===== src/rtl/fetch_uni.sv =====
// fetch_uni: LEGv8 instruction fetch stage (PC, variable-latency imem handshake, instruction register, next-PC)
// Ports:
//   iCLK, iRST_n                    clock, async active-low reset
//   oIMemReq, oIMemAddr             one-cycle fetch strobe and fetch address (= PC)
//   iIMemRdata, iIMemValid, iIMemErr  memory response
//   iBranch, iZero, iStall          decoder branch, ALU zero, datapath hold (used in EXEC only)
//   oInstr, oOpcode, oPC            instruction register, its opcode field, its PC
//   oInstrValid, oFault             instruction executing, sticky fault
module fetch_uni #(
  parameter logic [63:0] RESET_PC = 64'h0000_0000_0040_0000,
  parameter int TIMEOUT = 16
) (
  input  logic        iCLK,
  input  logic        iRST_n,
  output logic        oIMemReq,
  output logic [63:0] oIMemAddr,
  input  logic [31:0] iIMemRdata,
  input  logic        iIMemValid,
  input  logic        iIMemErr,
  input  logic        iBranch,
  input  logic        iZero,
  input  logic        iStall,
  output logic [31:0] oInstr,
  output logic [10:0] oOpcode,
  output logic [63:0] oPC,
  output logic        oInstrValid,
  output logic        oFault
);
  typedef enum logic [2:0] {RESET, FETCH, WAIT, EXEC, HALT} stateT;
  stateT state, stateNext;
  logic [63:0] pc, pcNext, offset;
  logic [31:0] instr, instrNext;
  logic [7:0] cnt, cntNext;
  logic respond, isB, takeCb;
  assign respond = (state == FETCH || state == WAIT) && iIMemValid;
  assign isB = instr[31:26] == 6'b000101;
  // CBZ takes the branch on zero, CBNZ (bit 24 set) on non-zero
  assign takeCb = iBranch & (iZero ^ instr[24]);
  assign offset = isB ? {{36{instr[25]}}, instr[25:0], 2'b00}
                : takeCb ? {{43{instr[23]}}, instr[23:5], 2'b00} : 64'd4;
  always_comb begin
    stateNext = state;
    pcNext = pc;
    instrNext = instr;
    cntNext = cnt;
    case (state)
      RESET: stateNext = FETCH;
      FETCH, WAIT: begin
        if (respond) begin
          // an errored response halts without disturbing the instruction register
          stateNext = iIMemErr ? HALT : EXEC;
          instrNext = iIMemErr ? instr : iIMemRdata;
        end else if (state == FETCH) begin
          stateNext = WAIT;
          cntNext = 8'd0;
        end else begin
          cntNext = cnt + 8'd1;
          stateNext = (cnt + 8'd1 == 8'(TIMEOUT)) ? HALT : WAIT;
        end
      end
      EXEC: begin
        if (!iStall) begin
          pcNext = pc + offset;
          stateNext = FETCH;
        end
      end
      default: stateNext = state;
    endcase
  end
  always_ff @(posedge iCLK or negedge iRST_n) begin
    if (!iRST_n) begin
      state <= RESET;
      pc <= RESET_PC;
      instr <= 32'h0;
      cnt <= 8'd0;
    end else begin
      state <= stateNext;
      pc <= pcNext;
      instr <= instrNext;
      cnt <= cntNext;
    end
  end
  assign oIMemReq = state == FETCH;
  assign oIMemAddr = pc;
  assign oPC = pc;
  assign oInstr = instr;
  assign oOpcode = instr[31:21];
  assign oInstrValid = state == EXEC;
  assign oFault = state == HALT;
endmodule


===== config.mk =====
export PLATFORM = asap7
export DESIGN_NAME = fetch_uni
export DESIGN_NICKNAME = d
export VERILOG_FILES = /design/src/rtl/fetch_uni.sv
export SDC_FILE = /design/constraint.sdc
export NUM_CORES = 1
export LEC_CHECK = 0
export BUFFER_PORTS_ARGS = -buffer_cell BUFx3_ASAP7_75t_R
export CAP_MARGIN = 20
export CORE_MARGIN = 1
export CORE_UTILIZATION = 60
export CORNER = WC
export CTS_BUF_LIST = BUFx2_ASAP7_75t_R BUFx4_ASAP7_75t_R BUFx8_ASAP7_75t_R
export DETAILED_ROUTE_END_ITERATION = 10
export PLACE_DENSITY_LB_ADDON = 0.15
export SLEW_MARGIN = 20
export SYNTH_ARGS = -nofsm -noshare
export SYNTH_HDL_FRONTEND = slang
export SYNTH_SLANG_ARGS = --single-unit
export TNS_END_PERCENT = 100

===== constraint.sdc =====
# times in ps, capacitances in fF
create_clock -name iCLK -period 1490 [get_ports iCLK]
set_input_delay 447 -clock iCLK [delete_from_list [all_inputs] [get_ports iCLK]]
set_output_delay 447 -clock iCLK [all_outputs]
set_load 10 [all_outputs]

==> results of run 1 <==
worst max path at each step:
stage               startpoint            end  slack (ps)  depth (start not counted)
floorplan                iZero  oIMemAddr[46]         288                         16
CTS                      iZero  oIMemAddr[60]         324                         13
finish                   iZero  oIMemAddr[62]         301                         14
detailed placement       iZero  oIMemAddr[62]         211                         14
global route             iZero  oIMemAddr[62]         285                         14
global placement         iZero  oIMemAddr[60]         224                         13
kinds of logic after synthesis:
family | count (synthesis)
AO/OA/AOI/OAI | 383
XOR/XNOR | 102
adder cells (fa/ha/maj) | 6
buffers and inverters | 287
flip-flops | 105
other | 2
AND/OR/NAND/NOR | 471
critical path, delay by kind of cell:
family	cells	cell delay (ps)
XOR/XNOR	1	88
buffers and inverters	3	192
AND/OR/NAND/NOR	7	397
AO/OA/AOI/OAI	3	117
power groups by stage:
stage	clock network [W]	logic, W	registers [W]
after global placement	0	0.00000894	0.0000449
after floorplan	0	0.00000553	0.0000449
after global routing	0.0000419	0.00000953	0.0000434
final	0.0000400	0.00000912	0.0000434
after detailed placement	0	0.00000899	0.0000449
after CTS	0.0000401	0.00000899	0.0000434
stage by stage:
step | power, W | instance area, sq um | setup slack, ps | std cells | hold WS, ps
global placement | 0.0000539 | 177 | 224 | 1643 | 103
finish | 0.0000925 | 181 | 301 | 1661 | 104
detailed placement | 0.0000539 | 177 | 211 | 1643 | 105
CTS | 0.0000925 | 180 | 324 | 1659 | 103
floorplan | 0.0000504 | 167 | 288 | 1463 | 98.2
global route | 0.0000949 | 181 | 285 | 1661 | 108
routing by layer:
layer	global-route usage	vias up	wire length [um]
M6	0	2	2
M5	0.0246	6	102
M1	-	5013	-
M7	0	-	0
M3	0.272	1483	1960
M4	0.0501	156	791
M2	0.374	7503	1440
synth_stat cells (all sizes together):
| cell | n | area (sq um) |
|---|---|---|
| OAI21 | 18 | 2.10 |
| AO221 | 14 | 2.04 |
| OA33 | 1 | 0.146 |
| NOR2 | 23 | 2.01 |
| XNOR2 | 89 | 14.4 |
| OA22 | 20 | 2.92 |
| OA21 | 72 | 7.35 |
| XOR2 | 13 | 2.08 |
| OR4 | 25 | 2.55 |
| AO21 | 128 | 11.2 |
| OA31 | 1 | 0.219 |
| AND5 | 14 | 1.63 |
| AND2 | 92 | 8.05 |
| BUF | 165 | 12.8 |
| TIEHI | 1 | 0.0437 |
| AO31 | 2 | 0.467 |
| AO22 | 7 | 0.933 |
| OA221 | 2 | 0.467 |
| OA222 | 3 | 0.525 |
| AND4 | 42 | 4.29 |
| AOI22 | 18 | 2.62 |
| AO32 | 28 | 3.27 |
| AND3 | 82 | 7.17 |
| OAI22 | 8 | 1.17 |
| MAJ | 5 | 0.656 |
| NOR3 | 3 | 0.481 |
| AOI21 | 12 | 1.40 |
| AO211 | 2 | 0.467 |
| OR3 | 61 | 5.34 |
| OR5 | 23 | 2.68 |
| AO33 | 4 | 0.583 |
| NAND2 | 58 | 5.07 |
| TIELO | 1 | 0.0437 |
| INV | 122 | 5.39 |
| AOI211 | 3 | 0.525 |
| FA | 1 | 0.204 |
| AOI221 | 4 | 0.816 |
| OA211 | 36 | 4.20 |
| OR2 | 47 | 4.11 |
| NAND3 | 1 | 0.160 |
| DFFASRHQN | 105 | 39.8 |
area by class of cell:
type	count	area share
repair buffers	227	0.110
multi-input cells	962	0.578
clock buffers	10	0.00606
flip-flops and latches	105	0.220
well taps	120	0.0194
inverters	122	0.0300
clock inverters	6	0.00961
tie cells	109	0.0264
sequential cells by signal, summed over array words and instances, names as in the netlist:
signal / cells
cnt: 8
oIMemAddr: 62
oInstr: 32
state: 3
==> reports/metrics.csv, run 1 <==
metric,value,unit
status,completed,
Min-Delay Endpoint,state[2],
Final Skew,11.6,ps
Buffers on Ports,208,
min Tclk post-route,1189,ps
worst skew pair latency,108,ps
Cells after Synth,1356,
DRT antenna net count,0,
clock network power share,0.432,
largest net degree at the start of global routing,67,
per-cell routed wire length,2.59,um
num rows,60,
Core Region,266,sq um
"Seq/Total Area, Yosys",0.245,
Psw,0.0000315,W
placed wire-length estimate,3.28,mm
final hold vios,0,
Ys Warns,1,
share of layout cells above drive strength 1,0.407,
most frequent cells in the layout,"209 x BUFx3, 128 x AO21x1, 117 x INVx1",
"most common cell after layout, fill and taps aside",BUFx3,
crit-path max FO,46,
"Arr. time, crit path",1267,ps
chip height,18.5,um
"Setup violations, final",0,
R2R Path End,oIMemAddr[55],
Setup Crit Path Kind,in2reg,
slowest CP cell,AND3x1,
GRT Total Usage,0.146,
DRC,0,
fin crit share,0.798,
effective utilization at floorplan,0.611,
Yosys cell types,47,
Comb pwr share,0.099,
crit start category,primary input,
vias in the first global route,12021,
CTS Buf Count,9,
Multi-input gate area,104,sq um
routed vias,14163,
ANT cells,0,
Final GP Congestion,0.627,
worst hold-check path type,reg2reg,
area grow syn2layout,11.2,%
Final Max Tran Viols,0,
Synth Cell Area,162,sq um
die width,18.5,um
CP peak stage delay,104,ps
sequential power share,0.469,
Hold Path Stages,1,
"Critical Path, Cell by Cell","BUFx3, XNOR2x2, AND3x1, NAND2x1, NAND2x1, BUFx6f, BUFx3, OR4x1, NOR2x1, OAI21x1, NOR3x1, OA211x2, AOI21x1, AND4x1",
number of detailed-route iterations in the first pass,5,
Hold Crit Start,state[2],
Compound-Gate Fraction of Synth Area,0.267,
Slew Limit Headroom,0.225,
CTS Buffer Depth,2,
Crit. End Element,register,
Post-Route WL,4.30,mm
Worst-path clk slew,57,ps
fmax,0.841,GHz
worst-margin pin slew,248,ps
Nets,1576,
die area,341,sq um
setup TNS,0,ps
FILL cells,1520,
worst r2r src,oInstr[30],
total grt overflow,0,
Leak,2670,nW
peak supply drop,0.448,mV
RSZ-0062 raised after global routing,no,
clock sink count,105,
Post-Route Utilization,0.679,
switch share,0.340,
Setup Buffers After CTS,0,
adder-cell area share of the yosys netlist,0.00530,
Pwr Density,512,mW/mm^2
CTS root buf,BUFx4,
post-DR vias/cell,8.53,
global-route wire length before repair,6.49,mm
CTS Hold Buffers Added,0,
post-cts resize count,0,
CTS tree,done,
"FF+latch count, synth",105,
max cap viols,0,
FF-to-FF setup slack,365,ps
internal power,0.0000584,W
largest family of logic cells by synthesized area,simple AND/OR/NAND/NOR gates,
XOR/XNOR Fraction of Synth Area,0.102,
DRT iter0 DRCs,412,
WP data required,1568,ps
Clock H-tree levels,3,
reg2reg path depth,14,
FF/Latch Area,39.8,sq um
Mean Syn Cell Area,0.120,sq um
I/O pin total,213,
Simple-Gate Fraction of Synth Area,0.268,
Note: power is estimated with default switching activity, not from simulation.
==> inputs of run 2 (changes only) <==
--- a/config.mk
+++ b/config.mk
@@ -8,7 +8,7 @@
 export BUFFER_PORTS_ARGS = -buffer_cell BUFx3_ASAP7_75t_R
 export CAP_MARGIN = 20
 export CORE_MARGIN = 1
-export CORE_UTILIZATION = 60
+export CORE_UTILIZATION = 54
 export CORNER = WC
 export CTS_BUF_LIST = BUFx2_ASAP7_75t_R BUFx4_ASAP7_75t_R BUFx8_ASAP7_75t_R
 export DETAILED_ROUTE_END_ITERATION = 10
==> constraint.sdc (replaced) <==
# times in ps, capacitances in fF
create_clock -name iCLK -period 1030 [get_ports iCLK]
set_input_delay 309 -clock iCLK [delete_from_list [all_inputs] [get_ports iCLK]]
set_output_delay 309 -clock iCLK [all_outputs]
set_load 10 [all_outputs]
==> run 2 against run 1 <==
Net effect:
- first-iteration DRC count down 3.2%
- critical path depth up 1
- setup slack worse by 210 ps
- sequential share of layout area down 1.0 points
- clock skew down 2.2 ps
- sequential cell count unchanged
- utilization down 3.5 points
- combinational power up 48%
- cell count up 7.5%
- routed wire length up 3.2%
- critical path type unchanged
- largest power group unchanged
==> reports/metrics.csv, run 2 (synthesized netlist as in run 1, its figures left out) <==
metric,value,unit,change
share of layout cells above drive strength 1,0.450,,+0.0431
routed vias,14575,,+2.9%
placed wire-length estimate,3.53,mm,+7.5%
Post-Route WL,4.43,mm,+3.2%
min Tclk post-route,944,ps,
Slew Limit Headroom,0.301,,+0.0767
ANT cells,0,,unchanged
per-cell routed wire length,2.48,um,-4.0%
Hold Crit Start,cnt[3],,
vias in the first global route,12613,,+4.9%
Psw,0.0000419,W,+33%
worst hold-check path type,reg2reg,,
M2 Usage GRT,0.359,,-0.0146
status,completed,,
RSZ-0062 raised after global routing,no,,
Post-Route Utilization,0.644,,-0.0349
Buffers on Ports,208,,unchanged
switch share,0.327,,-0.0134
CTS tree,done,,
chip height,19.3,um,+4.8%
effective utilization at floorplan,0.553,,-0.0582
"Setup violations, final",0,,unchanged
Inst Count DP,1769,,+7.7%
Pwr Density,677,mW/mm^2,+32%
post-DR vias/cell,8.16,,-4.3%
num rows,63,,+5.0%
DRT antenna net count,0,,unchanged
internal power,0.0000834,W,+43%
GRT Total Usage,0.142,,-0.00418
die area,374,sq um,+9.9%
DRT iter0 DRCs,399,,-3.2%
CTS Buffer Depth,2,,unchanged
Nets,1696,,+7.6%
final hold vios,0,,unchanged
Crit. End Element,register,,
peak supply drop,0.492,mV,+9.7%
worst skew pair latency,106,ps,-2 ps
final std cells w/o fill,1786,,+7.5%
"most common cell after layout, fill and taps aside",BUFx3,,
slowest CP cell,BUFx2,,
Setup Buffers After CTS,0,,unchanged
CP peak stage delay,71,ps,-33 ps
Final Max Tran Viols,0,,unchanged
CTS Buf Count,9,,unchanged
most frequent cells in the layout,"222 x BUFx3, 128 x AO21x1, 117 x INVx1",,
area grow syn2layout,16.6,%,
Core Region,294,sq um,+11%
WP data required,1107,ps,-460 ps
sequential power share,0.489,,+0.020
Setup Crit Path Kind,in2reg,,
global route hottest layer,M2,,
largest net degree at the start of global routing,60,,-10%
crit path launch,iZero,,
fmax,1.06,GHz,
GR Util M4,0.0458,,-0.00426
Final GP Congestion,0.630,,+0.40%
crit start category,primary input,,
Final Skew,9.40,ps,-2.22 ps
worst r2r src,oInstr[30],,
Comb pwr share,0.106,,+0.007
max reg flops,62,,unchanged
Leak,2910,nW,+8.7%
"Arr. time, crit path",1021,ps,-246 ps
FILL cells,1673,,+10%
CTS root buf,BUFx4,,
I/O pin total,213,,unchanged
post-cts resize count,0,,unchanged
max cap viols,0,,unchanged
clock sink count,105,,unchanged
clock network power share,0.406,,-0.026
crit-path max FO,10,,-78%
worst-margin pin slew,224,ps,-24.5 ps
total grt overflow,0,,unchanged
fin crit share,0.916,,
Clock H-tree levels,3,,unchanged
DRC,0,,unchanged
M3 global-route usage,0.262,,-0.0101
Worst-path clk slew,48,ps,-9 ps
die width,19.3,um,+4.8%
"Critical Path, Cell by Cell","BUFx3, XNOR2x2, AND3x1, BUFx2, NAND2x1, BUFx2, AND4x1, AO32x1, NAND2x1, AO211x2, OA211x2, AO21x1, AND3x1, AO21x1, XNOR2x2",,
global-route wire length before repair,6.72,mm,+3.7%
number of detailed-route iterations in the first pass,4,,-1
CTS Hold Buffers Added,0,,unchanged
run 2: changes by cell type in the layout (fill, tap and decap cells not counted), sizes merged:
| cell | delta |
|---|---|
| INV | +4 |
| BUF | +120 |
| CKINVDC | -5 |
run 2: per-layer routing:
metal | share of wire | routed length, um
M2 | 0.36 | 1600
M3 | 0.45 | 1980
M4 | 0.16 | 729
M5 | 0.027 | 120
M6 | 0 | 0
M7 | 0 | 0
run 2: worst paths after layout:
kind,to,slack [ps],depth (start not counted)
max,oIMemAddr[56],86,15
min,cnt[3],104,2
max reg2reg,oIMemAddr[59],107,13
min reg2reg,cnt[3],104,2
max in group asynchronous,oIMemAddr[21],680,3
min in group asynchronous,oInstr[7],199,1
run 2: per-stage QoR:
step	hold slack (ps)	power [W]	TNS, ps	cell area [sq um]	setup slack (ps)
2_1_floorplan	98.2	0.0000721	-6.02	167	-3.49
3_3_place_gp	103	0.0000776	-7.02	187	-4.93
3_5_place_dp	104	0.0000777	-59.4	187	-9.58
4_1_cts	103	0.000128	0	189	107
5_1_grt	107	0.000132	0	189	82.9
6_report	104	0.000128	0	189	86.1
run 2: power groups by stage:
stage	clock, W	sequential [W]	combinational, W
global placement	0	0.0000649	0.0000127
CTS	0.0000523	0.0000627	0.0000128
detailed placement	0	0.0000649	0.0000128
finish	0.0000521	0.0000627	0.0000135
global route	0.0000555	0.0000627	0.0000142
floorplan	0	0.0000649	0.00000726
run 2: worst max-delay path: cells and delay by family:
kind,cells,cell delay (ps)
xor+xnor,2,112
buf+inv,3,140
compound gates,5,227
simple gates,5,227
run 2: cell type report:
cell class | count | area, sq um | area share
tie | 109 | 4.77 | 0.0252
inverter | 122 | 5.41 | 0.0286
timing repair buffer | 347 | 29.6 | 0.157
sequential | 105 | 39.8 | 0.210
tap | 126 | 3.67 | 0.0194
clock inverter | 5 | 0.496 | 0.00262
clock buffer | 10 | 1.09 | 0.00578
multi-input combinational | 962 | 104 | 0.552
==> inputs of run 3 (changes only) <==
--- a/config.mk
+++ b/config.mk
@@ -12,6 +12,7 @@
 export CORNER = WC
 export CTS_BUF_LIST = BUFx2_ASAP7_75t_R BUFx4_ASAP7_75t_R BUFx8_ASAP7_75t_R
 export DETAILED_ROUTE_END_ITERATION = 10
+export HOLD_SLACK_MARGIN = 5.0
 export PLACE_DENSITY_LB_ADDON = 0.15
 export SLEW_MARGIN = 20
 export SYNTH_ARGS = -nofsm -noshare
==> constraint.sdc (replaced) <==
# times in ps, capacitances in fF
create_clock -name iCLK -period 1030 [get_ports iCLK]
set_input_delay 154.5 -clock iCLK [delete_from_list [all_inputs] [get_ports iCLK]]
set_output_delay 154.5 -clock iCLK [all_outputs]
set_load 10 [all_outputs]
==> run 3 against run 2 <==
Net effect:
- sequential share of layout area grew 1.1 points
- setup slack worse by 5.2 ps
- utilization is 3.1 points lower
- clock power increased by 4.6%
- count of clock-buffer cells in the layout stayed put
- critical endpoint is now oIMemAddr[46]
- largest cell class unchanged
==> reports/metrics.csv, run 3 (synthesized netlist as in run 1, its figures left out) <==
metric,value,unit,change
per-cell routed wire length,2.64,um,+6.3%
RSZ-0062 raised after global routing,no,,
FF-to-FF setup slack,81,ps,-26 ps
worst skew pair latency,105,ps,about the same
total grt overflow,0,,unchanged
fmax,1.05,GHz,-0.55%
Tot Pwr,0.000129,W,+0.92%
Final Skew,10.1,ps,+0.718 ps
Multi-input gate area,104,sq um,-0.11%
global-route wire length before repair,6.59,mm,-1.9%
sequential power share,0.484,,-0.005
post-DR vias/cell,8.56,,+4.9%
die width,19.3,um,unchanged
setup TNS,0,ps,unchanged
Inst Count DP,1658,,-6.3%
Leak,2670,nW,-8.0%
reg2reg path depth,14,,+1
chip height,19.3,um,unchanged
status,completed,,
CTS Buffer Depth,2,,unchanged
clock sink count,105,,unchanged
die area,374,sq um,unchanged
Final Max Tran Viols,0,,unchanged
WP data required,1099,ps,-8 ps
share of layout cells above drive strength 1,0.410,,-0.0404
Buffers on Ports,208,,unchanged
DRC,0,,unchanged
num rows,63,,unchanged
R2R Path End,oIMemAddr[46],,
clock network power share,0.421,,+0.015
routed vias,14326,,-1.7%
most frequent cells in the layout,"209 x BUFx3, 128 x AO21x1, 117 x INVx1",,
Clock H-tree levels,3,,unchanged
Setup Buffers After CTS,0,,unchanged
CTS Hold Buffers Added,0,,unchanged
M4 wire length,748,um,+2.6%
CTS root buf,BUFx4,,
"most common cell after layout, fill and taps aside",BUFx3,,
CTS tree,done,,
max reg flops,62,,unchanged
DRT iter0 DRCs,442,,+11%
worst hold-check path type,in2async,,
max cap viols,0,,unchanged
Psw,0.0000434,W,+3.6%
internal power,0.0000833,W,-0.13%
Final GP Congestion,0.628,,-0.35%
Pwr Density,718,mW/mm^2,+6.0%
Core Region,294,sq um,unchanged
DRT M2 WL,1.59,mm,-1.1%
I/O pin total,213,,unchanged
post-cts resize count,0,,unchanged
DRT antenna net count,0,,unchanged
FF/Latch Area,39.8,sq um,unchanged
FILL cells,1705,,+1.9%
final hold vios,0,,unchanged
crit start category,register,,
effective utilization at floorplan,0.553,,unchanged
worst-margin pin slew,247,ps,+23.7 ps
fin crit share,0.921,,+0.00506
Post-Route WL,4.42,mm,-0.41%
vias in the first global route,12064,,-4.4%
GRT Total Usage,0.141,,-0.00167
area grow syn2layout,11.0,%,
Worst-path clk slew,53,ps,+5 ps
"Setup violations, final",0,,unchanged
M3 wire length,1.96,mm,-0.91%
largest net degree at the start of global routing,70,,+17%
worst r2r src,oInstr[29],,
crit-path max FO,12,,+2
"Arr. time, crit path",1018,ps,-3 ps
Setup Crit Path Kind,reg2reg,,
switch share,0.336,,+0.00877
final std cells w/o fill,1674,,-6.3%
CTS Buf Count,9,,unchanged
Comb pwr share,0.095,,-0.011
min Tclk post-route,949,ps,+5.21 ps
Nets,1583,,-6.7%
peak supply drop,0.544,mV,+11%
Slew Limit Headroom,0.227,,-0.0742
Crit. End Element,register,,
placed wire-length estimate,3.44,mm,-2.5%
number of detailed-route iterations in the first pass,6,,+2
ANT cells,0,,unchanged
==> run 3: final cells by class <==
| type | instances | share of cell area |
|---|---|---|
| clock buffers | 10 | 0.00607 |
| tie cells | 109 | 0.0264 |
| well taps | 126 | 0.0204 |
| inverters | 122 | 0.0300 |
| repair buffers | 234 | 0.113 |
| clock inverters | 6 | 0.00461 |
| flip-flops and latches | 105 | 0.221 |
| multi-input cells | 962 | 0.579 |
==> run 3: worst max path at each step <==
stage                           from            end  slack (ps)  depth (start not counted)
final                     oInstr[29]  oIMemAddr[46]          81                         14
after global routing      oInstr[29]  oIMemAddr[53]          58                         13
after CTS                 oInstr[29]  oIMemAddr[46]          91                         14
after detailed placement       iZero  oIMemAddr[55]          75                         14
after global placement         iZero  oIMemAddr[60]          81                         13
after floorplan           oInstr[31]  oIMemAddr[46]          93                         17
==> run 3: stage by stage <==
step	hold slack [ps]	instance area, sq um	setup WS (ps)	utilization
after floorplan	98.2	167	93.2	-
after global placement	104	178	80.6	0.607
after detailed placement	104	178	75.2	0.607
after CTS	64.5	180	91.3	0.613
after global routing	56.5	180	57.8	0.613
final	61.8	180	80.9	0.613
==> run 3: per-layer routing <==
metal / part of all wire / global-route usage
M2: 0.36 / 0.355
M3: 0.44 / 0.258
M4: 0.17 / 0.0487
M5: 0.027 / 0.0287
M6: 0 / 0
M7: 0 / 0
==> run 3: critical path: stages, from the launching register on <==
cell	delay (ps)
DFFASRHQNx1	124
AND2x2	43
AND5x1	128
NAND2x1	48
NAND2x1	39
FAx1	47
OA211x2	78
OR5x1	83
AO31x2	42
OA21x2	49
OA21x2	46
OA21x2	62
OA211x2	58
AO21x1	40
XNOR2x1	18
==> run 3: power by group through the flow <==
stage	registers [W]	logic (W)	clock network, W
final	0.0000627	0.0000122	0.0000545
after global routing	0.0000627	0.0000129	0.0000576
after CTS	0.0000627	0.0000121	0.0000549
after detailed placement	0.0000649	0.0000121	0
after global placement	0.0000649	0.0000120	0
after floorplan	0.0000649	0.00000705	0
